`src/rtl/bram_arb_pkg.sv`:
```
// Shared defaults and types for the BRAM port arbiter.
// Requester ids and commands are sized from these defaults.
package bram_arb_pkg;

    localparam int BRAM_NUM_REQ    = 4;
    localparam int BRAM_DATA_WIDTH = 32;
    localparam int BRAM_ADDR_WIDTH = 12;
    localparam int BRAM_ID_WIDTH   = $clog2(BRAM_NUM_REQ);

    typedef logic [BRAM_ID_WIDTH-1:0] req_id_t;

    typedef struct packed {
        logic                       we;
        logic [BRAM_ADDR_WIDTH-1:0] addr;
        logic [BRAM_DATA_WIDTH-1:0] wdata;
    } bram_cmd_t;

endpackage

```
`src/rtl/bram_rr_grant.sv`:
```
// Combinational round-robin grant: picks the first set request at or
// after the round-robin pointer, wrapping modulo NUM_REQ.
module bram_rr_grant
    import bram_arb_pkg::*;
#(
    parameter int NUM_REQ  = BRAM_NUM_REQ,
    parameter int ID_WIDTH = $clog2(NUM_REQ)
) (
    input  logic [NUM_REQ-1:0]  i_req,
    input  logic [ID_WIDTH-1:0] i_rr_ptr,
    input  logic                i_en,
    output logic [NUM_REQ-1:0]  o_grant,
    output logic [ID_WIDTH-1:0] o_grant_idx,
    output logic                o_any_grant
);

    logic [ID_WIDTH-1:0] w_idx;

    always_comb begin
        o_grant     = '0;
        o_grant_idx = '0;
        o_any_grant = 1'b0;
        w_idx       = '0;
        if (i_en) begin
            for (int k = 0; k < NUM_REQ; k++) begin
                w_idx = ID_WIDTH'((int'(i_rr_ptr) + k) % NUM_REQ);
                if (!o_any_grant && i_req[w_idx]) begin
                    o_grant[w_idx] = 1'b1;
                    o_grant_idx    = w_idx;
                    o_any_grant    = 1'b1;
                end
            end
        end
    end

endmodule

```
`src/rtl/bram_port_arbiter.sv`:
```
// Round-robin arbiter sharing one BRAM port between NUM_REQ requesters.
// One registered command per cycle; read data returns 2 cycles after accept, tagged by id.
module bram_port_arbiter
    import bram_arb_pkg::*;
#(
    parameter int NUM_REQ    = BRAM_NUM_REQ,
    parameter int DATA_WIDTH = BRAM_DATA_WIDTH,
    parameter int ADDR_WIDTH = BRAM_ADDR_WIDTH,
    parameter int ID_WIDTH   = $clog2(NUM_REQ)
) (
    input  logic                          clk,
    input  logic                          rst_n,
    input  logic                          arb_en,
    input  logic [NUM_REQ-1:0]            req_valid,
    input  logic [NUM_REQ-1:0]            req_we,
    input  logic [NUM_REQ*ADDR_WIDTH-1:0] req_addr,
    input  logic [NUM_REQ*DATA_WIDTH-1:0] req_wdata,
    output logic [NUM_REQ-1:0]            req_ready,
    output logic                          bram_ce,
    output logic                          bram_we,
    output logic [ADDR_WIDTH-1:0]         bram_addr,
    output logic [DATA_WIDTH-1:0]         bram_din,
    input  logic [DATA_WIDTH-1:0]         bram_qout,
    output logic                          rsp_valid,
    output logic [ID_WIDTH-1:0]           rsp_id,
    output logic [DATA_WIDTH-1:0]         rsp_data,
    output logic                          busy
);

    logic [ID_WIDTH-1:0]   r_rr_ptr;
    logic                  r_ce;
    logic                  r_we;
    logic [ADDR_WIDTH-1:0] r_addr;
    logic [DATA_WIDTH-1:0] r_din;
    logic                  r_rd_pend;
    logic [ID_WIDTH-1:0]   r_rd_id;
    logic                  r_rsp_valid;
    logic [ID_WIDTH-1:0]   r_rsp_id;

    logic [NUM_REQ-1:0]    w_grant;
    logic [ID_WIDTH-1:0]   w_grant_idx;
    logic                  w_any_grant;
    logic                  w_sel_we;
    logic [ADDR_WIDTH-1:0] w_sel_addr;
    logic [DATA_WIDTH-1:0] w_sel_wdata;
    logic [ID_WIDTH-1:0]   w_ptr_next;

    bram_rr_grant #(
        .NUM_REQ  (NUM_REQ),
        .ID_WIDTH (ID_WIDTH)
    ) u_grant (
        .i_req       (req_valid),
        .i_rr_ptr    (r_rr_ptr),
        .i_en        (arb_en),
        .o_grant     (w_grant),
        .o_grant_idx (w_grant_idx),
        .o_any_grant (w_any_grant)
    );

    assign w_sel_we    = req_we[w_grant_idx];
    assign w_sel_addr  = req_addr[int'(w_grant_idx)*ADDR_WIDTH +: ADDR_WIDTH];
    assign w_sel_wdata = req_wdata[int'(w_grant_idx)*DATA_WIDTH +: DATA_WIDTH];
    assign w_ptr_next  = (w_grant_idx == ID_WIDTH'(NUM_REQ-1)) ? '0 : w_grant_idx + 1'b1;

    // Command stage: addr/din keep their last values when idle so the BRAM pins stay quiet.
    always_ff @(posedge clk or negedge rst_n) begin
        if (!rst_n) begin
            r_rr_ptr  <= '0;
            r_ce      <= 1'b0;
            r_we      <= 1'b0;
            r_addr    <= '0;
            r_din     <= '0;
            r_rd_pend <= 1'b0;
            r_rd_id   <= '0;
        end else begin
            r_ce      <= w_any_grant;
            r_we      <= w_any_grant & w_sel_we;
            r_rd_pend <= w_any_grant & ~w_sel_we;
            if (w_any_grant) begin
                r_rr_ptr <= w_ptr_next;
                r_addr   <= w_sel_addr;
                r_din    <= w_sel_wdata;
                r_rd_id  <= w_grant_idx;
            end
        end
    end

    // Response stage lines up with the cycle the BRAM presents read data.
    always_ff @(posedge clk or negedge rst_n) begin
        if (!rst_n) begin
            r_rsp_valid <= 1'b0;
            r_rsp_id    <= '0;
        end else begin
            r_rsp_valid <= r_rd_pend;
            r_rsp_id    <= r_rd_id;
        end
    end

    assign req_ready = w_grant;
    assign bram_ce   = r_ce;
    assign bram_we   = r_we;
    assign bram_addr = r_addr;
    assign bram_din  = r_din;
    assign rsp_valid = r_rsp_valid;
    assign rsp_id    = r_rsp_id;
    assign rsp_data  = bram_qout;
    assign busy      = r_ce | r_rd_pend | (|req_valid);

endmodule

```
`config.mk`:
```
export PLATFORM = asap7
export DESIGN_NAME = bram_port_arbiter
export DESIGN_NICKNAME = d
export VERILOG_FILES = /design/src/rtl/bram_arb_pkg.sv /design/src/rtl/bram_rr_grant.sv /design/src/rtl/bram_port_arbiter.sv
export SDC_FILE = /design/constraint.sdc
export NUM_CORES = 1
export LEC_CHECK = 0
export BUFFER_PORTS_ARGS = -buffer_cell BUFx4_ASAP7_75t_R
export CAP_MARGIN = 20
export CORE_MARGIN = 1
export CORE_UTILIZATION = 41
export CORNER = BC
export DETAILED_ROUTE_END_ITERATION = 8
export PLACE_DENSITY = 0.87
export SLEW_MARGIN = 20
export SYNTH_ARGS = -nofsm -noshare
export SYNTH_HDL_FRONTEND = slang
export SYNTH_HIERARCHICAL = 1
export SYNTH_MINIMUM_KEEP_SIZE = 0
export SYNTH_SLANG_ARGS = --single-unit
```
`constraint.sdc`:
```
# times in ps, capacitances in fF
create_clock -name clk -period 230 [get_ports clk]
set_clock_uncertainty 15 [all_clocks]
set_input_delay 11.5 -clock clk [delete_from_list [all_inputs] [get_ports clk]]
set_output_delay 11.5 -clock clk [all_outputs]
set_load 0.5 [all_outputs]
```
# Word level (Yosys, flattened, before mapping)

Cells that the tools add are included.

Register bits: 54
Bits in latches: 0
Bits in writable memories: 0
Bits in read-only memories: 0
Input bits: 219
Logic and storage cells: 85
Memories kept: 0

Add/sub/neg operators: 4
$mul: 1
Divide/modulo/power cells: 0
Order comparisons: 9
Eq/ne operators: 1
Shift operators: 2
Mux-type cells: 40
Bitwise gates (word level): 8
Reduce and logical (&&, ||, !) cells: 11

Operators by type and width:

| kind                                                              | count |
|---|---|
| variable part select 128 x 8 -> 32 bit                            | 1 |
| variable part select 48 x 7 -> 12 bit                             | 1 |
| two-way mux 4 bit                                                 | 8 |
| two-way mux 1 bit                                                 | 17 |
| < comparator 2 x 3 -> 1 bit, second input constant                | 5 |
| two-way mux 2 bit                                                 | 6 |
| bitwise OR 4 bit                                                  | 3 |
| binary-select mux 1 bit (select 2 bit)                            | 5 |
| demux 1 bit (select 2 bit)                                        | 4 |
| greater-or-equal comparator 2 x 1 -> 1 bit, second input constant | 4 |
| logical AND 1 bit                                                 | 7 |
| adder 2 x 1 -> 2 bit, second input constant                       | 2 |
| adder 2 bit, second input constant                                | 2 |
| multiplier 2 x 2 -> 4 bit, second input constant                  | 1 |
| OR reduction 4 bit                                                | 1 |
| logical NOT 1 bit                                                 | 3 |
| AND 1 bit                                                         | 2 |
| == test 2 bit, second input constant                              | 1 |
| bitwise OR 1 bit                                                  | 2 |
| NOT 1 bit                                                         | 1 |

# Depth between registers and ports, before layout

Gate-level depths: netlist (run 1).

Depth in word-level cells: 20
Depth in mapped cells: 11
Gate-level depth less buffers: 8

# By module

The synthesis (run 1) kept the hierarchy.

Modules (own cells, without submodules):

| module            | instances | cells each | area an instance (µm²) |
|---|---|---|---|
| bram_port_arbiter | 1         | 459        | 58.801 |
| bram_rr_grant     | 1         | 41         | 3.995 |

# Least setup slack after synthesis (run 1)

OpenSTA, ideal clock, no wires.

Kind: register -> register
Start: register r_rr_ptr[1]
End: register r_addr[10], in the netlist bram_addr[10]
Setup time: 15.4 ps
Arrival time: 218.1 ps
Data required time: 199.6 ps
Setup slack: -18.6 ps
Cell stages (with the launch flop): 12
Path buffers: 3
Clock period less this slack: 248.6 ps
Cells stage by stage: DFFASRHQNx1 INVx1 BUFx3 INVx3 AO22x2 AO221x1 AND4x2 BUFx4f BUFx6f NAND2x1 OA211x2 AOI221x1

Longest elaborated chain between the ends: 18
Elaborated cells between the ends (all ways): 32
Those cells by class: 3 x add/sub; 1 x mul; 1 x shift; 21 x mux; 6 x reduce/logical

RTL lines:

| item                                      | line                    | source |
|---|---|---|
| start, declared                           | bram_port_arbiter.sv:30 | `logic [ID_WIDTH-1:0] r_rr_ptr;` |
| start signal, assigned                    | bram_port_arbiter.sv:80 | `r_rr_ptr <= w_ptr_next;` |
| binary-select mux 1 bit (select 2 bit)    | bram_rr_grant.sv:27     | `if (!o_any_grant && i_req[w_idx]) begin` |
| two-way mux 1 bit (not written as such)   | bram_rr_grant.sv:27     |  |
| two-way mux 1 bit                         | bram_rr_grant.sv:27     |  |
| two-way mux 1 bit                         | bram_rr_grant.sv:24     | `if (i_en) begin` |
| logical NOT 1 bit                         | bram_rr_grant.sv:27     |  |
| logical AND 1 bit                         | bram_rr_grant.sv:27     |  |
| two-way mux 1 bit                         | bram_rr_grant.sv:27     |  |
| two-way mux 1 bit                         | bram_rr_grant.sv:24     |  |
| (+3 left out)                             | -                       |  |
| two-way mux 1 bit                         | bram_rr_grant.sv:24     |  |
| logical NOT 1 bit                         | bram_rr_grant.sv:27     |  |
| logical AND 1 bit                         | bram_rr_grant.sv:27     |  |
| two-way mux 2 bit (*)                     | bram_rr_grant.sv:27     |  |
| two-way mux 2 bit (*)                     | bram_rr_grant.sv:24     |  |
| net w_grant_idx[0]                        | bram_port_arbiter.sv:41 | `logic [ID_WIDTH-1:0] w_grant_idx;` |
| multiplier 2 x 2 -> 4 bit (*)             | bram_port_arbiter.sv:61 | `assign w_sel_addr = req_addr[int'(w_grant_idx)*ADDR_WIDTH +: ADDR_WIDTH];` |
| variable part select 48 x 7 -> 12 bit (*) | bram_port_arbiter.sv:61 |  |
| end signal, assigned                      | bram_port_arbiter.sv:81 | `r_addr <= w_sel_addr;` |
| end, declared                             | bram_port_arbiter.sv:33 | `logic [ADDR_WIDTH-1:0] r_addr;` |

Mark *: on every way through the listed nets, which the timed path passes. The rest lies on a longest branch. The select of a mux whose other input is x is not followed.
A chain may end at the register's enable or synchronous reset.

# Final worst setup path (run 1)

Start: register r_rr_ptr[1]
End: register r_din[9], in the netlist bram_din[9]

Longest elaborated chain between the ends: 17
Elaborated cells between the ends (all ways): 31
Those cells by class: 3 x add/sub; 1 x shift; 21 x mux; 6 x reduce/logical

RTL lines:

| item                                       | line                    | source |
|---|---|---|
| binary-select mux 1 bit (select 2 bit)     | bram_rr_grant.sv:27     |  |
| two-way mux 1 bit (not written as such)    | bram_rr_grant.sv:27     |  |
| two-way mux 1 bit                          | bram_rr_grant.sv:27     |  |
| two-way mux 1 bit                          | bram_rr_grant.sv:24     |  |
| logical NOT 1 bit                          | bram_rr_grant.sv:27     |  |
| logical AND 1 bit                          | bram_rr_grant.sv:27     |  |
| two-way mux 1 bit                          | bram_rr_grant.sv:27     |  |
| two-way mux 1 bit                          | bram_rr_grant.sv:24     |  |
| (+2 left out)                              | -                       |  |
| two-way mux 1 bit                          | bram_rr_grant.sv:27     |  |
| two-way mux 1 bit                          | bram_rr_grant.sv:24     |  |
| logical NOT 1 bit                          | bram_rr_grant.sv:27     |  |
| logical AND 1 bit                          | bram_rr_grant.sv:27     |  |
| two-way mux 2 bit (*)                      | bram_rr_grant.sv:27     |  |
| two-way mux 2 bit (*)                      | bram_rr_grant.sv:24     |  |
| net w_grant_idx[0]                         | bram_port_arbiter.sv:41 |  |
| variable part select 128 x 8 -> 32 bit (*) | bram_port_arbiter.sv:62 | `assign w_sel_wdata = req_wdata[int'(w_grant_idx)*DATA_WIDTH +: DATA_WIDTH];` |
| end signal, assigned                       | bram_port_arbiter.sv:82 | `r_din <= w_sel_wdata;` |
| end, declared                              | bram_port_arbiter.sv:34 | `logic [DATA_WIDTH-1:0] r_din;` |

Marked as above.

==> results of run 1 <==
timing repair:
item / in CTS / in global routing
resized for setup: 12 / 19
endpoints found under the setup margin: 49 / 48
setup buffers: 2 / 2
pin swaps: 0 / 4
endpoints found under the hold margin: 101 / 46
hold buffers: 173 / 209
cloned: 2 / 5
flip-flops by register name, indices dropped and copies added (netlist names):
register,cells
bram_din,32
bram_ce,1
bram_we,1
r_rd_id,2
rsp_valid,1
rsp_id,2
r_rr_ptr,2
bram_addr,12
r_rd_pend,1
Yosys cell counts (2+ instances only):
cell type / count / share of area (%)
OR2x2: 42 / 5.9
OAI21x1: 41 / 7.6
INVx1: 105 / 7.3
AND4x2: 2 / 0.37
AND3x1: 2 / 0.28
BUFx2: 52 / 6.0
DFFASRHQNx1: 54 / 33
BUFx3: 11 / 1.5
NOR2x1: 2 / 0.28
AND2x2: 9 / 1.3
AO21x1: 11 / 1.5
OA21x2: 8 / 1.3
BUFx6f: 4 / 0.93
AOI221x1: 42 / 14
NAND2x1: 47 / 6.5
OR4x1: 2 / 0.33
OA211x2: 47 / 8.7
AO222x2: 2 / 0.56
area by class of cell:
type,count,area (um^2),area share [%]
Clock buffer,6,0.685,0.562
Clock inverter,2,0.394,0.323
Inverter,108,4.90,4.02
Multi-Input combinational cell,269,32.2,26.4
Sequential cell,54,20.5,16.8
Tap cell,90,2.62,2.15
Tie cell,54,2.36,1.94
Timing Repair Buffer,667,58.2,47.8
through the flow:
| step | cell area [um^2] | setup TNS [ps] | setup slack, ps |
|---|---|---|---|
| after floorplan | 65.6 | -461 | -12.6 |
| after CTS | 105 | -304 | -8.69 |
| after detailed placement | 90.4 | -827 | -21.4 |
| final | 122 | -566 | -17.1 |
| after global routing | 122 | -772 | -20.7 |
| after global placement | 90.4 | -687 | -18.7 |
how the worst max path moves through the flow:
| stage | endpoint | slack, ps | cells after the start |
|---|---|---|---|
| 3_5_place_dp | bram_we | -21 | 8 |
| 3_3_place_gp | bram_din[27] | -19 | 8 |
| 6_report | bram_din[9] | -17 | 10 |
| 2_1_floorplan | bram_din[19] | -13 | 11 |
| 5_1_grt | bram_din[9] | -21 | 10 |
| 4_1_cts | bram_din[23] | -9 | 10 |
power groups by stage:
stage	registers [W]	clock network, W	logic, W
floorplan	0.000463	0	0.000400
global placement	0.000471	0	0.000680
detailed placement	0.000471	0	0.000685
CTS	0.000463	0.000207	0.000773
global route	0.000471	0.000217	0.000944
finish	0.000469	0.000206	0.000916
routing by layer:
layer / share of wire, % / GRT usage (%) / vias to the layer above
M4: 13 / 4.17 / 266
M5: 8.5 / 6.86 / 14
M6: 0.10 / 0.123 / 6
M1: - / - / 2899
M2: 27 / 25.1 / 4274
M3: 51 / 24.8 / 859
M7: 0.21 / 0 / -
worst register-to-register path, stage by stage, from the launching register on:
cell and delay (ps):
DFFASRHQNx1 45, INVx2 14, INVx3 8, AO22x2 16, AO221x1 17, AND4x2 28, BUFx6f 19, BUFx12f 19
NAND2x1 13, OA211x2 28, AOI221x1 13
cells by family (layout without fill, tap and decap cells):
| group | after synthesis | after routing | share of synthesized area [%] |
|---|---|---|---|
| AND/OR/NAND/NOR | 111 | 111 | 15.9 |
| buffers and inverters | 176 | 783 | 16.4 |
| XOR/XNOR | 1 | 1 | 0.255 |
| flip-flops | 54 | 54 | 32.6 |
| other | 1 | 54 | 0.0697 |
| AO/OA/AOI/OAI | 157 | 157 | 34.8 |
==> impl_metrics.py, run 1 <==
metrics = {
    "outcome": {
        "status": "finished, violations left",
        "violations": "hold timing, setup timing",
    },
    "drt": {
        "routedWlPerCell_um": 2.32,
        "drt_first_iter_violations": 161,
        "drc": 0,
        "wl_m4_um": 370,
        "antenna_left": 0,
        "route.m3.wl_um": 1490,
        "vias": 8318,
        "wirelength_um": 2900,
        "firstDrtPassIters": 5,
        "wl_m2_um": 789,
        "vias_per_cell": 6.65,
    },
    "synth": {
        "yosysSeqAreaShare_pct": 32.6,
        "post_synth.cell_area_avg_um2": 0.126,
        "syn_area_um2": 62.8,
        "netlist_instances": 500,
        "synthFlopType": "DFFASRHQNx1",
        "async_flop_share_pct": 100,
        "yosys.cell_types.count": 35,
        "ys_ff_latch": 54,
        "yosysWarnings": 33,
    },
    "power_and_ir_drop": {
        "power.density_nw_per_um2": 13100,
        "p_sw_w": 0.000559,
        "internal_power_w": 0.00103,
        "p_clk_share_pct": 13.0,
        "leakagePower_nw": 71.0,
        "comb_power_share_pct": 57.6,
        "swShare_pct": 35.1,
        "totalPowerFinal_w": 0.00159,
        "vdd_drop_max_v": 0.00550,
        "p_seq_share_pct": 29.5,
    },
    "cells_and_area": {
        "areaGrowthSynthToFinish_pct": 94.1,
        "insertedDiodeCount": 0,
        "finalNetCount": 1378,
        "final_cells": 1250,
        "nFillCells": 483,
        "drive_above_1_share_pct": 68.5,
        "finish.utilization_pct": 81.5,
        "final_common_cell": "BUFx2",
        "layout_common_cells": "BUFx2, BUFx4, INVx1",
    },
    "sta": {
        "fin_crit_ps": 247,
        "period_share_pct": 107,
        "slew_viol_final": 0,
        "rsz0062_at_grt": "yes",
        "slew_headroom_pct": 37.7,
        "hold_ws_ps": -3.84,
        "fmaxAchievable_mhz": 4050,
        "setup_viol": 48,
        "setup_ws_ps": -17.1,
        "worstMarginPinSlew_ps": 199,
        "hold_viol": 17,
    },
    "critical_path": {
        "critPathMaxFanout": 13,
        "crit_buf_inv": 4,
        "worst_path_max_delay_cell": "DFFASRHQNx1",
        "startpoint": "r_rr_ptr[1]",
        "crit_type": "register to register",
        "cp.arrival_ps": 266,
        "crit_chain": "INVx2 -> INVx3 -> AO22x2 -> AO221x1 -> AND4x2 -> BUFx6f -> BUFx12f -> NAND2x1 -> OA211x2 -> AOI221x1",
        "reg2reg_slack_ps": -17,
        "r2r-end": "bram_din[9]",
        "cp.required_ps": 249,
        "start_kind": "register",
        "r2r_cells": 10,
        "r2r-start": "r_rr_ptr[1]",
        "endpoint_kind": "register",
        "cpLargestDelayFamily": "compound AO/OA/AOI/OAI gates",
        "max_stage_delay_ps": 45,
    },
    "die": {
        "dieArea_um2": 207,
        "dieWidth_um": 14.4,
        "rows": 45,
        "die_h_um": 14.4,
        "io_pins": 305,
        "core-area_um2": 150,
        "initial_core_util_pct": 42.0,
    },
    "placement": {
        "dp_cells": 849,
        "port_buffers": 240,
        "gp_congestion": 0.571,
        "hpwl_um": 1420,
    },
    "global_routing": {
        "grt_pass1_wl_um": 3270,
        "grt_pass1_vias": 6511,
        "grt_start_max_net_pins": 55,
        "grt_use_total_pct": 12.4,
        "grt_overflow_total": 0,
    },
    "job": {
        "maxCapViolCount": 0,
    },
    "clock_network": {
        "clock-sinks": 54,
        "cts-root-buf": "BUFx4",
        "numCtsBuffers": 5,
        "clockBufferDepth": 2,
        "cts-htree-levels": 2,
        "cts_tree": "done",
        "clk_pin_slew_ps": 24,
        "clk_latency_ps": 46,
    },
    "min_path": {
        "hold_depth": 5,
        "holdPathEnd": "bram_din[5]",
        "hold_path.startpoint": "req_wdata[37]",
        "worstHoldPathType": "primary input to register",
    },
}
(Power assumes the default switching activity.)
==> inputs of run 2 (changes only) <==
==> constraint.sdc (replaced) <==
# times in ps, capacitances in fF
create_clock -name clk -period 230 [get_ports clk]
set_clock_uncertainty 15 [all_clocks]
set_input_delay 23 -clock clk [delete_from_list [all_inputs] [get_ports clk]]
set_output_delay 23 -clock clk [all_outputs]
set_load 0.5 [all_outputs]
==> impl_metrics.py, run 2 (synthesized netlist as in run 1, its figures left out) <==
metrics = {
    "cells_and_area": {
        "final-seq-area_um2": 20.5,
        "areaGrowthSynthToFinish_pct": 74.7,
        "layout_common_cells": "BUFx4, BUFx2, INVx1",
        "finalNetCount": 1216,
        "insertedDiodeCount": 0,
        "largest_reg_flops": 32,
        "multi_input_area_um2": 32.0,
        "final_common_cell": "BUFx4",
        "drive_above_1_share_pct": 63.4,
        "nFillCells": 582,
    },
    "sta": {
        "setup_viol": 49,
        "period_share_pct": 115,
        "hold_viol": 0,
        "slew_headroom_pct": 39.8,
        "setup_ws_ps": -35.6,
        "fmaxAchievable_mhz": 3770,
        "rsz0062_at_grt": "yes",
        "worstMarginPinSlew_ps": 193,
        "slew_viol_final": 0,
        "tns_ps": -940,
        "fin_crit_ps": 266,
        "hold_ws_ps": 5.04,
    },
    "job": {
        "maxCapViolCount": 0,
    },
    "min_path": {
        "worstHoldPathType": "primary input to register",
        "hold_path.startpoint": "req_wdata[15]",
        "hold_depth": 5,
    },
    "drt": {
        "wirelength_um": 2270,
        "vias": 7052,
        "firstDrtPassIters": 4,
        "routedWlPerCell_um": 2.09,
        "antenna_left": 0,
        "drc": 0,
        "drt_first_iter_violations": 126,
        "vias_per_cell": 6.49,
    },
    "critical_path": {
        "endpoint_kind": "register",
        "cp.arrival_ps": 282,
        "r2r-start": "r_rr_ptr[1]",
        "crit_type": "register to register",
        "r2r_cells": 8,
        "cp.required_ps": 246,
        "critPathMaxFanout": 44,
        "start_kind": "register",
        "startpoint": "r_rr_ptr[1]",
    },
    "power_and_ir_drop": {
        "swShare_pct": 33.9,
        "p_seq_share_pct": 31.1,
        "power.density_nw_per_um2": 13600,
        "totalPowerFinal_w": 0.00149,
        "comb_power_share_pct": 55.2,
        "p_clk_share_pct": 13.7,
        "internal_power_w": 0.000987,
        "vdd_drop_max_v": 0.00436,
        "leakagePower_nw": 63.8,
        "p_sw_w": 0.000505,
    },
    "die": {
        "die_h_um": 14.4,
        "initial_core_util_pct": 42.0,
        "dieArea_um2": 207,
        "rows": 45,
        "io_pins": 305,
        "core-area_um2": 150,
        "dieWidth_um": 14.4,
    },
    "outcome": {
        "violations": "setup timing",
        "status": "finished, violations left",
    },
    "clock_network": {
        "clock-sinks": 54,
        "clk_latency_ps": 45,
        "cts_tree": "done",
        "clk_pin_slew_ps": 24,
        "clockBufferDepth": 2,
        "cts-htree-levels": 2,
        "cts-root-buf": "BUFx4",
        "numCtsBuffers": 5,
    },
    "global_routing": {
        "grt_pass1_wl_um": 3250,
        "grt_use_total_pct": 12.3,
        "grt_start_max_net_pins": 55,
        "grt_pass1_vias": 6598,
        "grt_overflow_total": 0,
    },
    "placement": {
        "hpwl_um": 1410,
        "gp_congestion": 0.577,
        "port_buffers": 240,
    },
}
## run 2: worst paths after layout
path | slack [ps] | to
max | -36 | bram_addr[4]
min | 5 | bram_din[15]
max reg2reg | -36 | bram_addr[4]
min reg2reg | 19 | rsp_valid
max in group asynchronous | 140 | bram_addr[4]
min in group asynchronous | 17 | bram_din[11]
## run 2: area by class of cell
cell class | instances | share of cell area [%]
Clock buffer | 6 | 0.678
Clock inverter | 1 | 0.0930
Inverter | 108 | 4.45
Multi-Input combinational cell | 269 | 29.2
Sequential cell | 54 | 18.7
Tap cell | 90 | 2.39
Tie cell | 54 | 2.15
Timing Repair Buffer | 505 | 42.4
## run 2: worst max-delay path, cell delays in order (launching register included)
cell         delay [ps]
DFFASRHQNx1          46
INVx2                15
BUFx3                17
AO21x1               13
AO21x1               14
AOI221x1             18
AND2x6               28
OA211x2              49
AOI221x1             12
## run 2: power groups by stage
stage | clock network (W) | registers, W | logic [W]
3_3_place_gp | 0 | 0.000470 | 0.000695
2_1_floorplan | 0 | 0.000463 | 0.000400
6_report | 0.000204 | 0.000465 | 0.000823
5_1_grt | 0.000217 | 0.000468 | 0.000853
4_1_cts | 0.000206 | 0.000462 | 0.000783
3_5_place_dp | 0 | 0.000470 | 0.000700
## run 2: stage by stage
stage	instance area, um^2	setup slack (ps)	util [%]	std cells
finish	110	-35.6	73.3	1087
detailed placement	91.4	-13.6	61.1	854
CTS	106	-11.5	70.7	1039
global route	110	-40.8	73.3	1087
floorplan	65.6	-12.6	-	553
global placement	91.4	-10.4	61.1	854
## run 2: per-layer routing
metal	vias up	track usage (%)	routed length, um
M6	0	0.123	1
M2	3606	25.8	723
M3	656	24.8	1110
M5	8	6.03	182
M4	208	3.62	252
M7	-	0	0
M1	2574	-	-
## run 2: repair_timing
action,CTS,global route
setup buffers,3,2
gates cloned,1,1
setup endpoints to repair,51,52
hold buffers,174,46
resized for setup,10,13
pin swaps,0,12
hold endpoints to repair,100,43
==> inputs of run 3 (changes only) <==
- ABC_AREA: not set -> 1
- CORE_UTILIZATION: 41 -> 44
- PLACE_DENSITY: 0.87 -> 0.88
==> impl_metrics.py, run 3 <==
metrics = {
    "sta": {
        "fmaxAchievable_mhz": 3290,
        "setup_ws_ps": -73.8,
        "slew_headroom_pct": 34.6,
        "hold_viol": 0,
        "rsz0062_at_grt": "yes",
        "period_share_pct": 132,
        "setup_viol": 55,
        "slew_viol_final": 0,
        "hold_ws_ps": 1.38,
        "fin_crit_ps": 304,
        "worstMarginPinSlew_ps": 209,
    },
    "placement": {
        "port_buffers": 240,
        "hpwl_um": 1650,
        "gp_congestion": 0.562,
        "place_area_um2": 107,
    },
    "critical_path": {
        "endpoint_kind": "register",
        "crit_chain": "INVx2 -> BUFx6f -> BUFx6f -> AOI21x1 -> AOI22x1 -> NAND2x2 -> AND2x2 -> AND2x4 -> NOR2x2 -> INVx6 -> BUFx12f -> AND2x2 -> OAI21x1 -> NOR2x1",
        "crit_type": "register to register",
        "worst_path_max_delay_cell": "DFFASRHQNx1",
        "cpLargestDelayFamily": "simple AND/OR/NAND/NOR gates",
        "crit_buf_inv": 5,
        "critPathMaxFanout": 20,
        "reg2reg_slack_ps": -74,
        "start_kind": "register",
        "cp.required_ps": 248,
        "max_stage_delay_ps": 47,
        "cp.arrival_ps": 322,
    },
    "cells_and_area": {
        "multi_input_area_um2": 44.9,
        "final-seq-area_um2": 20.5,
        "drive_above_1_share_pct": 51.2,
        "final_area_um2": 126,
        "nFillCells": 703,
        "layout_common_cells": "BUFx4, BUFx2, NAND2x1",
        "largest_reg_flops": 32,
        "areaGrowthSynthToFinish_pct": 62.0,
        "final_common_cell": "BUFx4",
        "finish.utilization_pct": 73.3,
        "finalNetCount": 1406,
        "insertedDiodeCount": 0,
    },
    "global_routing": {
        "grt_start_max_net_pins": 55,
        "grt_overflow_total": 0,
        "grt_pass1_wl_um": 3810,
        "grt_use_total_pct": 13.0,
        "grt_pass1_vias": 7673,
    },
    "job": {
        "maxCapViolCount": 0,
    },
    "synth": {
        "yosysSeqAreaShare_pct": 26.4,
        "async_flop_share_pct": 100,
        "synthFlopType": "DFFASRHQNx1",
        "syn_area_um2": 77.6,
        "netlist_instances": 683,
        "ys_ff_latch": 54,
        "post_synth.cell_area_avg_um2": 0.114,
        "yosys.cell_types.count": 32,
        "yosys-top-cells-area": "DFFASRHQNx1, NAND2x1, OAI21x1",
        "yosysTopAreaCellShare_pct": 26.4,
        "netlist.top_cell.by_area": "DFFASRHQNx1",
        "yosysMostFrequentCell": "NAND2x1",
        "yosysWarnings": 33,
        "synth_common_cells": "NAND2x1, INVx1, OAI21x1, NOR2x1, DFFASRHQNx1",
    },
    "die": {
        "dieArea_um2": 233,
        "rows": 48,
        "die_h_um": 15.3,
        "core-area_um2": 171,
        "dieWidth_um": 15.3,
        "io_pins": 305,
        "initial_core_util_pct": 45.3,
    },
    "drt": {
        "top_layer_used": "M6",
        "antenna_left": 0,
        "vias": 7788,
        "drc": 0,
        "wirelength_um": 2490,
        "wl_m2_um": 747,
        "routedWlPerCell_um": 1.94,
        "firstDrtPassIters": 4,
        "drt_first_iter_violations": 125,
        "wl_m4_um": 327,
        "vias_per_cell": 6.07,
        "route.m3.wl_um": 1250,
    },
    "clock_network": {
        "clk_pin_slew_ps": 25,
        "clock-sinks": 54,
        "numCtsBuffers": 5,
        "clk_latency_ps": 46,
        "cts-root-buf": "BUFx4",
        "cts_tree": "done",
        "clockBufferDepth": 2,
        "cts-htree-levels": 2,
    },
    "outcome": {
        "violations": "setup timing",
        "status": "finished, violations left",
    },
    "power_and_ir_drop": {
        "leakagePower_nw": 80.7,
        "vdd_drop_max_v": 0.0118,
        "power.density_nw_per_um2": 33800,
    },
    "min_path": {
        "worstHoldPathType": "primary input to register",
    },
}
[run 3: cell count changes after synthesis, sizes merged, moves of 8 or more]
cell	delta
AOI21	+19
NAND3	+8
AND2	+35
OAI21	+54
AOI221	-42
NOR2	+72
OA211	-47
NAND2	+88
OR2	-33
AND3	+38
[run 3: worst min-delay path: stages]
cell,delay (ps)
BUFx2,10
BUFx4,17
AND2x2,14
OAI21x1,8
NOR2x1,6
[run 3: final timing paths]
kind	cells past startpoint	start	to
worst min-delay path	5	req_wdata[80]	bram_din[16]
worst min register to register	1	r_rd_id[1]	rsp_id[1]
max in group asynchronous	3	rst_n	bram_addr[4]
min in group asynchronous	3	rst_n	bram_din[17]
worst max-delay path	14	r_rr_ptr[0]	bram_din[3]
worst max register to register	14	r_rr_ptr[0]	bram_din[3]
[run 3: power breakdown]
part / total (W) / switching (W) / internal (W) / leakage (nW)
Sequential: 0.000760 / 0.000126 / 0.000635 / 6.47
Combinational: 0.00327 / 0.00165 / 0.00163 / 73.6
Clock: 0.000209 / 0.000130 / 0.0000792 / 0.676
[run 3: kinds of logic after synthesis]
| group | after synthesis | share of synthesized area (%) |
|---|---|---|
| AND/OR/NAND/NOR | 315 | 37.5 |
| flip-flops | 54 | 26.4 |
| XOR/XNOR | 2 | 0.413 |
| AO/OA/AOI/OAI | 127 | 19.0 |
| other | 1 | 0.0564 |
| buffers and inverters | 184 | 16.6 |
[run 3: area by class of cell]
class	instances	share of cell area, %
clock buffers	6	0.545
clock inverters	2	0.313
inverters	112	4.08
multi-input cells	445	35.7
flip-flops and latches	54	16.3
well taps	96	2.23
tie cells	54	1.88
repair buffers	515	39.0
[run 3: layer usage]
metal  up-vias  global-route usage (%)
M1        3000                       -
M3         645                    28.2
M4         182                    3.49
M2        3935                    26.4
M5          26                    4.25
M7           -                       0
M6           0                   0.580
[run 3: per-stage QoR]
stage                     TNS (ps)  setup slack (ps)  cells  power (W)
final                        -3768             -73.8   1284    0.00424
after global routing         -4331             -83.0   1284    0.00439
after CTS                    -3412             -66.5   1276    0.00418
after detailed placement     -3022             -61.2   1064    0.00367
after global placement       -2720             -56.2   1064    0.00365
after floorplan              -3141             -64.9    736    0.00301
[run 3: what timing repair did]
item	CTS	global route
hold endpoints to repair	100	1
pin swaps	17	4
setup buffers	12	7
setup endpoints to repair	55	55
resized for setup	40	5
cloned	3	0
hold buffers	189	1
